==> src/rtl/pe_issue_queue.sv <==
// pe_issue_queue: FIFO of host ops issued one at a time to the PE, returning each result or a timeout pulse.
module pe_issue_queue #(
  parameter int DATA_W  = 32,
  parameter int DEPTH   = 4,
  parameter int TIMEOUT = 16
) (
  input  logic                       clk,
  input  logic                       rst,
  input  logic                       in_valid,
  output logic                       in_ready,
  input  logic [DATA_W-1:0]          in_opcode_func,
  input  logic [DATA_W-1:0]          in_op1,
  input  logic [DATA_W-1:0]          in_op2,
  input  logic [DATA_W-1:0]          in_op3,
  output logic [DATA_W-1:0]          pe_opcode_func,
  output logic [DATA_W-1:0]          pe_op1,
  output logic [DATA_W-1:0]          pe_op2,
  output logic [DATA_W-1:0]          pe_op3,
  output logic                       pe_valid_in,
  input  logic [DATA_W-1:0]          pe_result_out,
  input  logic                       pe_result_valid,
  output logic                       out_valid,
  output logic [DATA_W-1:0]          out_result,
  output logic                       out_timeout,
  output logic [$clog2(DEPTH):0]     count
);
  localparam int AW = $clog2(DEPTH);
  localparam int CW = AW + 1;
  localparam int TW = $clog2(TIMEOUT);
  typedef enum logic {IDLE, WAIT} state_t;
  state_t state_q, state_d;
  logic [4*DATA_W-1:0] mem_q [DEPTH];
  logic [4*DATA_W-1:0] pe_word_q, pe_word_d;
  logic [AW-1:0] wr_q, rd_q;
  logic [CW-1:0] count_q, count_d;
  logic [TW-1:0] timer_q, timer_d;
  logic [DATA_W-1:0] out_result_q, out_result_d;
  logic pe_valid_q, out_valid_q, out_timeout_q;
  logic push, pop, done_res, done_to;
  assign in_ready = count_q != CW'(DEPTH);
  assign push = in_valid && in_ready;
  assign pop = state_q == IDLE && count_q != '0;
  assign done_res = state_q == WAIT && pe_result_valid;
  // a result on the final timer edge takes priority over the timeout
  assign done_to = state_q == WAIT && !pe_result_valid && timer_q == TW'(TIMEOUT - 1);
  always_ff @(posedge clk)
    if (push) mem_q[wr_q] <= {in_opcode_func, in_op1, in_op2, in_op3};
  always_ff @(posedge clk)
    if (rst) state_q <= IDLE;
    else state_q <= state_d;
  always_comb
    state_d = pop ? WAIT : (done_res || done_to) ? IDLE : state_q;
  always_comb begin
    count_d = count_q + CW'(push) - CW'(pop);
    timer_d = (state_q == WAIT && !done_res && !done_to) ? timer_q + TW'(1) : '0;
    pe_word_d = pop ? mem_q[rd_q] : pe_word_q;
    out_result_d = done_res ? pe_result_out : out_result_q;
  end
  always_ff @(posedge clk)
    if (rst) begin
      wr_q <= '0;
      rd_q <= '0;
      count_q <= '0;
      timer_q <= '0;
      pe_word_q <= '0;
      out_result_q <= '0;
      pe_valid_q <= 1'b0;
      out_valid_q <= 1'b0;
      out_timeout_q <= 1'b0;
    end else begin
      wr_q <= wr_q + AW'(push);
      rd_q <= rd_q + AW'(pop);
      count_q <= count_d;
      timer_q <= timer_d;
      pe_word_q <= pe_word_d;
      out_result_q <= out_result_d;
      pe_valid_q <= pop;
      out_valid_q <= done_res;
      out_timeout_q <= done_to;
    end
  assign {pe_opcode_func, pe_op1, pe_op2, pe_op3} = pe_word_q;
  assign pe_valid_in = pe_valid_q;
  assign out_valid = out_valid_q;
  assign out_result = out_result_q;
  assign out_timeout = out_timeout_q;
  assign count = count_q;
endmodule

==> config.mk <==
export PLATFORM = ihp-sg13g2
export DESIGN_NAME = pe_issue_queue
export DESIGN_NICKNAME = d
export VERILOG_FILES = /design/src/rtl/pe_issue_queue.sv
export SDC_FILE = /design/constraint.sdc
export NUM_CORES = 1
export LEC_CHECK = 0
export ABC_AREA = 0
export ABC_CLOCK_PERIOD_IN_PS = 1500
export BUFFER_PORTS_ARGS = -buffer_cell sg13g2_buf_2
export CAP_MARGIN = 20
export CORE_MARGIN = 20
export CORE_UTILIZATION = 58
export CTS_CLUSTER_SIZE = 5
export DETAILED_ROUTE_END_ITERATION = 8
export PLACE_DENSITY = 0.82
export SLEW_MARGIN = 20
export SYNTH_ARGS = -nofsm -noshare
export SYNTH_HDL_FRONTEND = slang
export SYNTH_SLANG_ARGS = --single-unit
==> constraint.sdc <==
create_clock -name clk -period 1.5 [get_ports clk]
set_input_delay 0.15 -clock clk [delete_from_list [all_inputs] [get_ports clk]]
set_output_delay 0.15 -clock clk [all_outputs]
set_load 0.02 [all_outputs]
; ---- Word-level counts from Yosys, hierarchy flattened
; Memory sizes are Yosys's and may differ from the RTL's. A register that Yosys moved wholly into a read port is not among the register bits.
; Cells that the tools add are included.
[op_classes]
addsub = 5
eq_ne = 2
muxes = 4
n_bitwise = 2
reduce_logical = 14
[op_table]
columns = cell, count
row1 = 1-bit logical AND, 7
row2 = 2-bit by 1-bit adder with 2-bit output, 2
row3 = "4-bit by 1-bit adder with 4-bit output, second input constant", 1
row4 = "4-bit equality test, second input constant", 1
row5 = 1-bit 2-to-1 mux, 4
row6 = 3-bit by 1-bit adder with 3-bit output, 1
row7 = 1-bit zero test, 3
row8 = "3-bit != test, second input constant", 1
row9 = 3-bit nonzero test, 1
row10 = 3-bit by 1-bit subtractor with 3-bit output, 1
row11 = 1-bit NOT, 2
row12 = 2-bit nonzero test, 1
row13 = 2-bit OR reduction, 1
row14 = 1-bit logical OR, 1
[totals]
ff_bits = 47
mem_bits_rw = 512
input_bits = 164
output_inout_bits = 167
elab_cells = 37
mem_count = 1
[memory_table]
columns = memory, words, word_bits, read_ports, rd_clocked_by_memory_dff, write_ports, line_no
row1 = mem_q, 4, 128, 1, 1, 1, 32  ; logic [4*DATA_W-1:0] mem_q [DEPTH];

; ---- Depth between registers and ports, before layout
; Gate-level depths: netlist (run 1).
[logic_depth]
depth_word = 7
depth_mapped = 9
mapped_depth_nobuf = 6

; ---- Least setup slack after synthesis (run 1)
; OpenSTA, ideal clock, no wires.
[synth_timing]
path_kind = reg2reg
startpoint = register count_q[0] (netlist: count[0])
endpoint = memory mem_q[1][100] (netlist bit)
setup_ps = 122
arrival_ps = 1024
required_ps = 1378
path_slack_ps = 354
stages_incl_launch_ff = 9
path_buffers = 4
synth_period_minus_slack_ps = 1146
cell_sequence = dfrbpq_1 > buf_8 > nor2_2 > a21oi_2 > nor2b_2 > buf_8 > buf_16 > buf_16 > mux2_1
[synth_between]
elab_chain_len = 4
[synth_lines]
columns = item, line_no
row1 = from (decl), 35  ; logic [CW-1:0] count_q, count_d;
row2 = from (signal assigned), 73  ; count_q <= count_d;
row3 = 3-bit != test, 40  ; assign in_ready = count_q != CW'(DEPTH);
row4 = 1-bit logical AND, 41  ; assign push = in_valid && in_ready;
row5 = 1-bit 2-to-1 mux, 47  ; if (push) mem_q[wr_q] <= {in_opcode_func, in_op1, in_op2, in_op3};
row6 = 1-bit 2-to-1 mux (implied by the code), 47
row7 = to (decl), 32
; No other way between the ends.

; ---- Worst setup path after layout (run 1)
[layout_timing]
startpoint = register state_q
endpoint = register out_result_q[18] (netlist: out_result[18])
[layout_between]
elab_chain_len = 1
[layout_lines]
columns = item, line_no
row1 = from (decl), 31  ; state_t state_q, state_d;
row2 = from (signal assigned), 50  ; else state_q <= state_d;
row3 = 1-bit logical AND, 43  ; assign done_res = state_q == WAIT && pe_result_valid;
row4 = to (signal assigned), 76  ; out_result_q <= out_result_d;
row5 = to (decl), 37  ; logic [DATA_W-1:0] out_result_q, out_result_d;
; No other way between the ends.
; A chain may end at the register's enable or synchronous reset.

==> results of run 1 <==
-- cells in the final DEF, fill, tap and decap left out, drive strengths merged --
| cell type | n |
|---|---|
| a21o | 128 |
| a21oi | 37 |
| a221oi | 1 |
| and2 | 131 |
| buf | 759 |
| dfrbpq | 687 |
| dlygate4sd3 | 167 |
| inv | 5 |
| mux2 | 513 |
| mux4 | 128 |
| nand2 | 69 |
| nand2b | 1 |
| nand3 | 2 |
| nand3b | 1 |
| nand4 | 1 |
| nor2 | 16 |
| nor2b | 4 |
| nor3 | 2 |
| o21ai | 3 |
| or3 | 2 |
| tiehi | 687 |
| xnor2 | 7 |
| xor2 | 2 |
-- synthesized netlist by cell type, drive strengths merged --
master	number	area share (%)
a21o	128	2.9
a21oi	37	0.63
a221oi	1	0.026
and2	131	2.1
buf	140	6.1
dfrbpq	687	61
inv	5	0.052
mux2	513	17
mux4	128	8.8
nand2	69	0.90
nand2b	1	0.026
nand3	2	0.033
nand3b	1	0.023
nand4	1	0.020
nor2	16	0.23
nor2b	4	0.072
nor3	2	0.046
o21ai	3	0.049
or3	2	0.046
tiehi	1	0.013
xnor2	7	0.18
xor2	2	0.052
-- power groups by stage --
stage          logic (uW)  registers (uW)  clock network (uW)
2_1_floorplan        7660           34300                   0
3_3_place_gp        10600           34100                   0
3_5_place_dp        10800           34400                   0
4_1_cts             11400           34400               26300
5_1_grt             12300           34900               27100
6_report            11500           34500               26300
-- sequential cells by signal (all words and copies together) (netlist names) --
signal       count
count            3
mem_q          512
out_result      32
out_timeout      1
out_valid        1
pe_valid_in      1
pe_word_q      128
rd_q             2
state_q          1
timer_q          4
wr_q             2
-- how the worst min path moves through the flow --
stage / to / depth (start not counted) / slack, ns / start
4_1_cts: out_result[3] / 4 / 0.20 / pe_result_out[3]
2_1_floorplan: out_result[0] / 2 / 0.26 / pe_result_out[0]
3_3_place_gp: timer_q[0] / 1 / 0.28 / timer_q[0]
6_report: out_result[28] / 2 / 0.30 / out_result[28]
3_5_place_dp: out_result[20] / 2 / 0.29 / out_result[20]
5_1_grt: out_result[21] / 4 / 0.25 / pe_result_out[21]
-- layer usage --
layer,vias up,track usage [%],part of all wire (%)
Metal1,9788,-,-
Metal4,0,0.985,4.1
Metal5,-,0,0
Metal2,9509,33.1,58
Metal3,471,16.3,38
-- stage by stage --
| stage | cell area [um^2] | utilization (%) | power (uW) | cells | setup slack, ns |
|---|---|---|---|---|---|
| global placement | 62500 | 66.1 | 44800 | 2986 | 0.125 |
| detailed placement | 62500 | 66.2 | 45300 | 2988 | 0.0483 |
| finish | 74200 | 78.5 | 72300 | 3353 | 0.0546 |
| floorplan | 60300 | - | 42000 | 2567 | 0.354 |
| CTS | 74200 | 78.5 | 72000 | 3353 | 0.0107 |
| global route | 74200 | 78.5 | 74300 | 3353 | 0.0123 |
-- worst min-delay path, delay by kind of cell (launching register included) --
family	cells	cell delay, ns
AO/OA/AOI/OAI	1	0.06
flip-flops	1	0.17
AND/OR/NAND/NOR	1	0.03
-- layout make-up --
type,count,area [um^2],area share [%]
Tie cell,687,4990,6.72
Multi-Input combinational cell,1048,18300,24.6
Clock buffer,198,8960,12.1
Sequential cell,687,33700,45.3
Inverter,5,29.0,0.0391
Timing Repair Buffer,728,8300,11.2
-- logic make-up (layout without fill, tap and decap cells) --
family | count (synthesis) | count (layout) | synth area share [%]
other | 1 | 687 | 0.0131
muxes | 641 | 641 | 25.6
DFF | 687 | 687 | 60.8
AOI/OAI and AO/OA | 169 | 169 | 3.64
xor gates and xnor gates | 9 | 9 | 0.236
and+or+nand+nor | 229 | 229 | 3.55
buffers and inverters | 145 | 931 | 6.14
-- what timing repair did --
action / 4_1_cts / 5_1_grt
hold buffers: 167 / 0
endpoints found under the setup margin: 0 / 29
resized for setup: 0 / 8
hold endpoints to repair: 553 / 0
==> metrics, run 1 <==
initial antenna violation count=0; core area=0.0945 mm^2; R2R Setup Slk=0.05 ns; RSZ-0062 raised after global routing=false; gate count after technology mapping=around 1900; CTS Root Cell=buf_16; die area=0.122 mm^2; Num CTS Buffers=about 190; max-fanout violation count=1; DR iter-0 viols=approximately 1100; global-route wire length before repair=between 150 and 200 mm; CP max FO=8; largest net degree at the start of global routing=17; number of max-cap violations=0; Setup CP Type=flop to flop; switching share of power=19.6%; YS warnings=1; die width=349 um; GRT Total Usage=approximately an eighth; Final Critical Period=1.45 ns; Slew HR=87.7%; Metal4 wire len=4.72 mm; nets@finish=3508; post-CTS setup buffers=0; wire length per cell=34.1 um; Slew @ Worst Pin=0.309 ns; r2r worst-path depth=6; failing checks=fanout limit; reg2reg end=out_result[18]; slowest CP cell=dlygate4sd3_1; sw power=14100 uW; Die H=349 um; WL Metal2=between 60 and 70 mm; crit-path max cell delay=0.40 ns; GR Overflow Total=0; clock buffer depth=4; Final Routed Wirelength=approximately 110 mm; endpoints failing setup=0; Hold Vio Cnt, Final=0; # DRC=0; Comb pwr share=between 10% and 20%; crit path cell chain=buf_1 -> and2_1 -> buf_1 -> nand2_1 -> a21oi_1 -> dlygate4sd3_1; Setup Skew=roughly 0.023 ns; setup TNS=0 ns; #FFs+latches synth=687; reg2reg start=state_q; Critical path buffers and inverters=3; CP Depth=6; sequential share of power=a little under half; Critical Path AT=1.73 ns; fmax=692 MHz; IO Port Bufs=330; via count of the routed design=19768; vias per cell=between 5 and 6; share of post-route cells with drive strength above 1=19.5%; clk sink count=687; VDD IR max=11.2 mV; CTS H-tree lvls=5; outcome=finished with violations; leakage=2.08 uW; fin crit share=~96%; Routed Metal3 length=42.9 mm; vias in the first global route=between 20000 and 25000; Pwr per Cell Area=974 mW/mm^2; WHS=0.301 ns; Int Pwr=58200 uW; Worst Setup SP=state_q; CP endpoint=out_result[18]; num rows=81; CP Capture Type=flop; critical path required time=1.79 ns; Placer Congestion=0.521; Pins Over Slew Limit=0; n_taps=0; Hold Path Class=flop to flop; drt first pass iters=5; mean post-synth cell area=29.4 um^2; CP dominant cell by count=buf_1; # diodes=0; initial core utilization=58.6%; dpl hpwl=74.2 mm; Area growth syn-to-layout=34.1%; register area share after synthesis=60.8%; Clk network pwr share=36.4%; mapped cell area=0.0554 mm^2; fillcell total=roughly 2900; CTS tree=done; Netlist cell types=31; CTS clk-pin slew, worst paths=around 0.02 ns; Final ANT Viol Nets=0; # IOs=331; worst skew pair latency=~0.4 ns; crit start category=flop; CP delay by family, top=buffers and inverters
Power figures use the tool's default switching activity.
==> run 2: changes to the inputs <==
==> config.mk (replaced) <==
export PLATFORM = ihp-sg13g2
export DESIGN_NAME = pe_issue_queue
export DESIGN_NICKNAME = d
export VERILOG_FILES = /design/src/rtl/pe_issue_queue.sv
export SDC_FILE = /design/constraint.sdc
export NUM_CORES = 1
export LEC_CHECK = 0
export ABC_AREA = 0
export ABC_CLOCK_PERIOD_IN_PS = 1800
export BUFFER_PORTS_ARGS = -buffer_cell sg13g2_buf_2
export CAP_MARGIN = 15
export CORE_MARGIN = 20
export CORE_UTILIZATION = 63
export CTS_CLUSTER_SIZE = 5
export DETAILED_ROUTE_END_ITERATION = 8
export PLACE_DENSITY = 0.88
export SLEW_MARGIN = 15
export SYNTH_ARGS = -nofsm -noshare
export SYNTH_HDL_FRONTEND = slang
export SYNTH_SLANG_ARGS = --single-unit
==> constraint.sdc (replaced) <==
create_clock -name clk -period 1.8 [get_ports clk]
set_input_delay 0.18 -clock clk [delete_from_list [all_inputs] [get_ports clk]]
set_output_delay 0.18 -clock clk [all_outputs]
set_load 0.02 [all_outputs]
==> run 2 against run 1 <==
The run still ends with fanout limit unresolved. Combinational power fell by 15%. Worst hold slack got worse by 0.25 ns. Via count up 9.4%. Count of clock-buffer cells in the layout unchanged. Die area fell by 7.0%. Utilization grew 7.0 points. Cell count shrank 0.45%. First-iteration DRC count rose by 82%. Sequential cell count unchanged. Sequential share of layout area increased by 0.30 points.
==> metrics, run 2 (synthesis gave the netlist of run 1 again) <==
failing checks=fanout limit (unchanged); Num CTS Buffers=187 (unchanged); worst skew pair latency=0.41 ns (about the same); Slew @ Worst Pin=0.417 ns (was 0.309 ns); global-route wire length before repair=198 mm (was 171 mm); # diodes=0 (unchanged); Comb pwr share=16.0% (was 15.9%); largest reg by FF count=mem_q (unchanged); switching share of power=21.1% (was 19.6%); CTS H-tree lvls=5 (unchanged); Routed Metal3 length=48.0 mm (was 42.9 mm); number of max-cap violations=0 (unchanged); wire length per cell=41.2 um (was 34.1 um); via count of the routed design=21631 (was 19768); setup TNS=0 ns (unchanged); critical path required time=2.08 ns (was 1.79 ns); VDD IR max=10.1 mV (was 11.2 mV); Metal4 wire len=10.5 mm (was 4.72 mm); initial core utilization=64.2% (was 58.6%); fillcell total=2131 (was 2910); CTS tree=done (unchanged); CP max FO=8 (unchanged); max-fanout violation count=1 (unchanged); RSZ-0062 raised after global routing=false (unchanged); core area=0.0862 mm^2 (was 0.0945 mm^2); nets@finish=3493 (was 3508); sequential share of power=47.5% (was 47.7%); max FFs per register=512 (unchanged); clock buffer depth=4 (unchanged); Slew HR=83.4% (was 87.7%); DR iter-0 viols=1928 (was 1058); Setup CP Type=flop to flop (unchanged); IO Port Bufs=330 (unchanged); Int Pwr=48300 uW (was 58200 uW); die area=0.113 mm^2 (was 0.122 mm^2); endpoints failing setup=0 (unchanged); CTS Root Cell=buf_16 (unchanged); share of post-route cells with drive strength above 1=18.5% (was 19.5%); min-delay src=rst (was out_result[28]); Worst Setup Slack, final=0.180 ns (was 0.0546 ns); Clk network pwr share=36.5% (was 36.4%); most frequent cells in the layout=dfrbpq_1, tiehi, mux2_1 (was tiehi, dfrbpq_1, mux2_1); sw power=12900 uW (was 14100 uW); die width=336 um (was 349 um); # DRC=0 (unchanged); num rows=77 (was 81); Final Critical Period=1.62 ns (was 1.45 ns); GRT Total Usage=15.7% (was 12.1%); vias in the first global route=22074 (was 21327); Die H=336 um (was 349 um); fmax=617 MHz (was 692 MHz); Critical Path AT=1.90 ns (was 1.73 ns); dpl ws=0.199 ns (was 0.0483 ns); drt first pass iters=5 (unchanged); dpl hpwl=76.6 mm (was 74.2 mm); CTS clk-pin slew, worst paths=0.02 ns (about the same); WL Metal2=79.1 mm (was 66.7 mm); crit start category=flop (unchanged); Final ANT Viol Nets=0 (unchanged); Pwr per Cell Area=830 mW/mm^2 (was 974 mW/mm^2); Hold Path Class=primary input to flop (was flop to flop); fin crit share=90.0% (was 96.4%); Hold Vio Cnt, Final=0 (unchanged); initial antenna violation count=0 (unchanged); clk sink count=687 (unchanged); # IOs=331 (unchanged); CP Capture Type=flop (unchanged); n_taps=0 (unchanged); leakage=1.61 uW (was 2.08 uW); Area growth syn-to-layout=33.2% (was 34.1%); GR Overflow Total=0 (unchanged); outcome=finished with violations (unchanged); reg2reg start=count[0] (was state_q); largest net degree at the start of global routing=17 (unchanged); Final Routed Wirelength=138 mm (was 114 mm); PostCTS Resize Cnt=0 (unchanged); vias per cell=6.48 (was 5.90); Setup Skew=0.0208 ns (was 0.0225 ns); Placer Congestion=0.523 (was 0.521); Pins Over Slew Limit=0 (unchanged); Worst Setup SP=count[0] (was state_q)
[run 2: stage by stage]
step	hold slack (ns)	cells	power (uW)	util [%]	area, um^2
4_1_cts	0.00643	3338	60100	85.5	73700
6_report	0.0495	3338	61200	85.5	73700
5_1_grt	0.00867	3338	62600	85.5	73700
3_5_place_dp	0.291	2980	37600	72.1	62200
3_3_place_gp	0.282	2979	37100	72.1	62100
2_1_floorplan	0.286	2567	35000	-	60300
[run 2: worst paths after layout]
check	depth (start not counted)	slack, ns	to
worst max-delay path	8	0.18	mem_q[0][104]
worst min-delay path	3	0.05	state_q
worst max register to register	8	0.18	mem_q[0][104]
worst min register to register	2	0.30	out_result[19]
[run 2: metal layers]
layer,track usage (%),vias up,share of wire [%]
Metal3,19.2,1060,35
Metal5,0,-,0.031
Metal2,44.3,10812,57
Metal1,-,9747,-
Metal4,2.09,12,7.6
[run 2: power by group through the flow]
stage | combinational, uW | clock (uW) | sequential, uW
detailed placement | 8830 | 0 | 28700
global placement | 8610 | 0 | 28500
finish | 9800 | 22300 | 29100
floorplan | 6380 | 0 | 28600
CTS | 9390 | 21900 | 28800
global route | 10300 | 22900 | 29300
[run 2: repair_timing]
action | in CTS | in global routing
hold buffers | 160 | 0
setup buffers | 0 | 0
endpoints found under the hold margin | 535 | 0
[run 2: critical path, stage by stage (launching register included)]
cell and delay, ns:
dfrbpq_1 0.24, nor2_2 0.16, a21oi_2 0.11, nand2_1 0.12
buf_2 0.20, buf_2 0.13, buf_1 0.25, buf_8 0.15
mux2_1 0.16
[run 2: final cells by class]
class,count,area [um^2],share of cell area [%]
Inverter,5,29.0,0.0394
Multi-Input combinational cell,1048,18300,24.8
Clock buffer,198,8960,12.2
Timing Repair Buffer,713,7800,10.6
Tie cell,687,4990,6.76
Sequential cell,687,33700,45.6
==> run 3: changes to the inputs <==
--- a/config.mk
+++ b/config.mk
@@ -9,11 +9,13 @@
 export ABC_CLOCK_PERIOD_IN_PS = 1800
 export BUFFER_PORTS_ARGS = -buffer_cell sg13g2_buf_2
 export CAP_MARGIN = 15
+export CORE_ASPECT_RATIO = 0.8
 export CORE_MARGIN = 20
 export CORE_UTILIZATION = 63
 export CTS_CLUSTER_SIZE = 5
 export DETAILED_ROUTE_END_ITERATION = 8
-export PLACE_DENSITY = 0.88
+export GPL_ROUTABILITY_DRIVEN = 0
+export PLACE_DENSITY_LB_ADDON = 0.12
 export SLEW_MARGIN = 15
 export SYNTH_ARGS = -nofsm -noshare
 export SYNTH_HDL_FRONTEND = slang
==> run 3 against run 2 <==
The run still ends with fanout limit unresolved. Die area rose by 0.13%. Largest cell class unchanged. Clock power fell by 2%. Via count fell by 10%. Sequential share of layout area barely moved. First-iteration DRC count fell by 39%. Utilization fell by 0.22 points. Final area barely moved.
==> metrics, run 3 (synthesis gave the netlist of run 1 again) <==
outcome=finished with violations (unchanged); failing checks=fanout limit (unchanged); WHS=0.0846 ns (was 0.0495 ns); largest net degree at the start of global routing=17 (unchanged); Slew HR=82.6% (was 83.4%); reg2reg start=count[0] (unchanged); CTS clk-pin slew, worst paths=0.02 ns (about the same); Critical Path AT=1.82 ns (was 1.90 ns); CP Capture Type=flop (unchanged); number of max-cap violations=0 (unchanged); CP max FO=8 (unchanged); Critical path buffers and inverters=3 (was 4); Multi-input gate area=0.0183 mm^2 (unchanged); vias in the first global route=20853 (was 22074); crit-path max cell delay=0.25 ns (about the same); Pins Over Slew Limit=0 (unchanged); clk sink count=687 (unchanged); crit start category=flop (unchanged); initial core utilization=64.1% (was 64.2%); sw power=11600 uW (was 12900 uW); DR iter-0 viols=1174 (was 1928); num rows=69 (was 77); clock buffer depth=4 (unchanged); initial antenna violation count=0 (unchanged); min-delay src=pe_result_valid (was rst); max-fanout violation count=1 (unchanged); DP Cell Count=2980 (unchanged); Layout Cells excl Fill=3339 (was 3338); # diodes=0 (unchanged); endpoints failing setup=0 (unchanged); leakage=1.58 uW (was 1.61 uW); Setup Skew=0.0129 ns (was 0.0208 ns); Setup CP Type=flop to flop (unchanged); IO Port Bufs=330 (unchanged); Final ANT Viol Nets=0 (unchanged); VDD IR max=14.9 mV (was 10.1 mV); Slew @ Worst Pin=0.437 ns (was 0.417 ns); vias per cell=5.81 (was 6.48); Pwr per Cell Area=813 mW/mm^2 (was 830 mW/mm^2); Area growth syn-to-layout=33.1% (was 33.2%); largest reg by FF count=mem_q (unchanged); fin crit share=86.4% (was 90.0%); Routed Metal3 length=40.0 mm (was 48.0 mm); CTS tree=done (unchanged); Metal4 wire len=3.38 mm (was 10.5 mm); WL Metal2=66.7 mm (was 79.1 mm); Final Critical Period=1.55 ns (was 1.62 ns); fmax=643 MHz (was 617 MHz); R2R Setup Slk=0.25 ns (was 0.18 ns); CTS H-tree lvls=5 (unchanged); die width=371 um (was 336 um); n_taps=0 (unchanged); FF/Latch Area=0.0337 mm^2 (unchanged); Comb pwr share=15.6% (was 16.0%); CP delay by family, top=buffers and inverters (unchanged); max FFs per register=512 (unchanged); PostCTS Resize Cnt=0 (unchanged); Hold Vio Cnt, Final=0 (unchanged); share of post-route cells with drive strength above 1=18.6% (was 18.5%); Num CTS Buffers=187 (unchanged); fillcell total=2371 (was 2131); Die H=305 um (was 336 um); slowest CP cell=dfrbpq_1 (was buf_1); die area=0.113 mm^2 (about the same); switching share of power=19.3% (was 21.1%); dpl hpwl=74.2 mm (was 76.6 mm); core area=0.0864 mm^2 (was 0.0862 mm^2); # IOs=331 (unchanged); CTS Root Cell=buf_16 (unchanged); worst skew pair latency=0.39 ns (was 0.41 ns); RSZ-0062 raised after global routing=false (unchanged); Clk network pwr share=36.5% (about the same); Int Pwr=48300 uW (about the same); Final Routed Wirelength=110 mm (was 138 mm); wire length per cell=33.0 um (was 41.2 um); global-route wire length before repair=165 mm (was 198 mm); crit path cell chain=nor2_2 -> a21oi_2 -> nor2b_2 -> buf_2 -> buf_8 -> buf_1 -> mux2_1 (was nor2_2 -> a21oi_2 -> nand2_1 -> buf_2 -> buf_2 -> buf_1 -> buf_8 -> mux2_1); setup TNS=0 ns (unchanged); Worst Setup SP=count[0] (unchanged); GR Overflow Total=0 (unchanged); Layout Utilization=85.3% (was 85.5%); most frequent cells in the layout=dfrbpq_1, tiehi, mux2_1 (unchanged); Hold Path Class=primary input to flop (unchanged); # DRC=0 (unchanged); drt first pass iters=4 (was 5); GRT Total Usage=12.4% (was 15.7%); via count of the routed design=19409 (was 21631); nets@finish=3494 (was 3493); sequential share of power=47.9% (was 47.5%); critical path required time=2.06 ns (was 2.08 ns)
-- run 3: cell types whose count changed in the layout (fill, tap and decap cells not counted) --
| cell | previous run | this run |
|---|---|---|
| buf_4 | 13 | 15 |
| buf_2 | 372 | 379 |
| buf_8 | 26 | 22 |
| buf_1 | 143 | 139 |
-- run 3: power by group through the flow --
stage,Combinational (uW),Sequential [uW],Clock (uW)
floorplan,6380,28600,0
global route,9940,29000,22500
CTS,9240,28600,21800
finish,9340,28700,21900
detailed placement,8850,28700,0
global placement,8690,28500,0
-- run 3: routing by layer --
layer	share of wire, %	vias up	track usage, %
Metal2	61	9264	34.9
Metal5	0.018	-	0
Metal3	36	412	16.4
Metal4	3.1	2	0.339
Metal1	-	9731	-
-- run 3: layout make-up --
class	instances	area share (%)
inverter	5	0.0394
multi-input combinational	1048	24.8
clock buffer	198	12.2
timing repair buffer	714	10.5
tie	687	6.77
sequential	687	45.7
-- run 3: worst paths after layout --
| check | to | cells past startpoint |
|---|---|---|
| setup / recovery | mem_q[1][7] | 7 |
| hold reg to reg | out_result[14] | 2 |
| setup reg to reg | mem_q[1][7] | 7 |
| hold / removal | out_valid | 3 |
-- run 3: stage by stage --
stage                     power (uW)  worst slack [ns]  instance area [um^2]
after global placement         37200             0.341                 62100
after CTS                      59700            0.0847                 73700
final                          59900             0.245                 73700
after detailed placement       37600            0.0861                 62100
after global routing           61500             0.110                 73700
after floorplan                35000             0.654                 60300
-- run 3: timing repair --
action | in CTS | in global routing
hold buffers | 160 | 0
endpoints found under the setup margin | 0 | 24
hold endpoints to repair | 524 | 0
setup buffers | 0 | 1
-- run 3: worst min-delay path, cell delays in order --
cell and delay [ns]:
buf_2 0.07, nand2_1 0.12, nor2_1 0.06
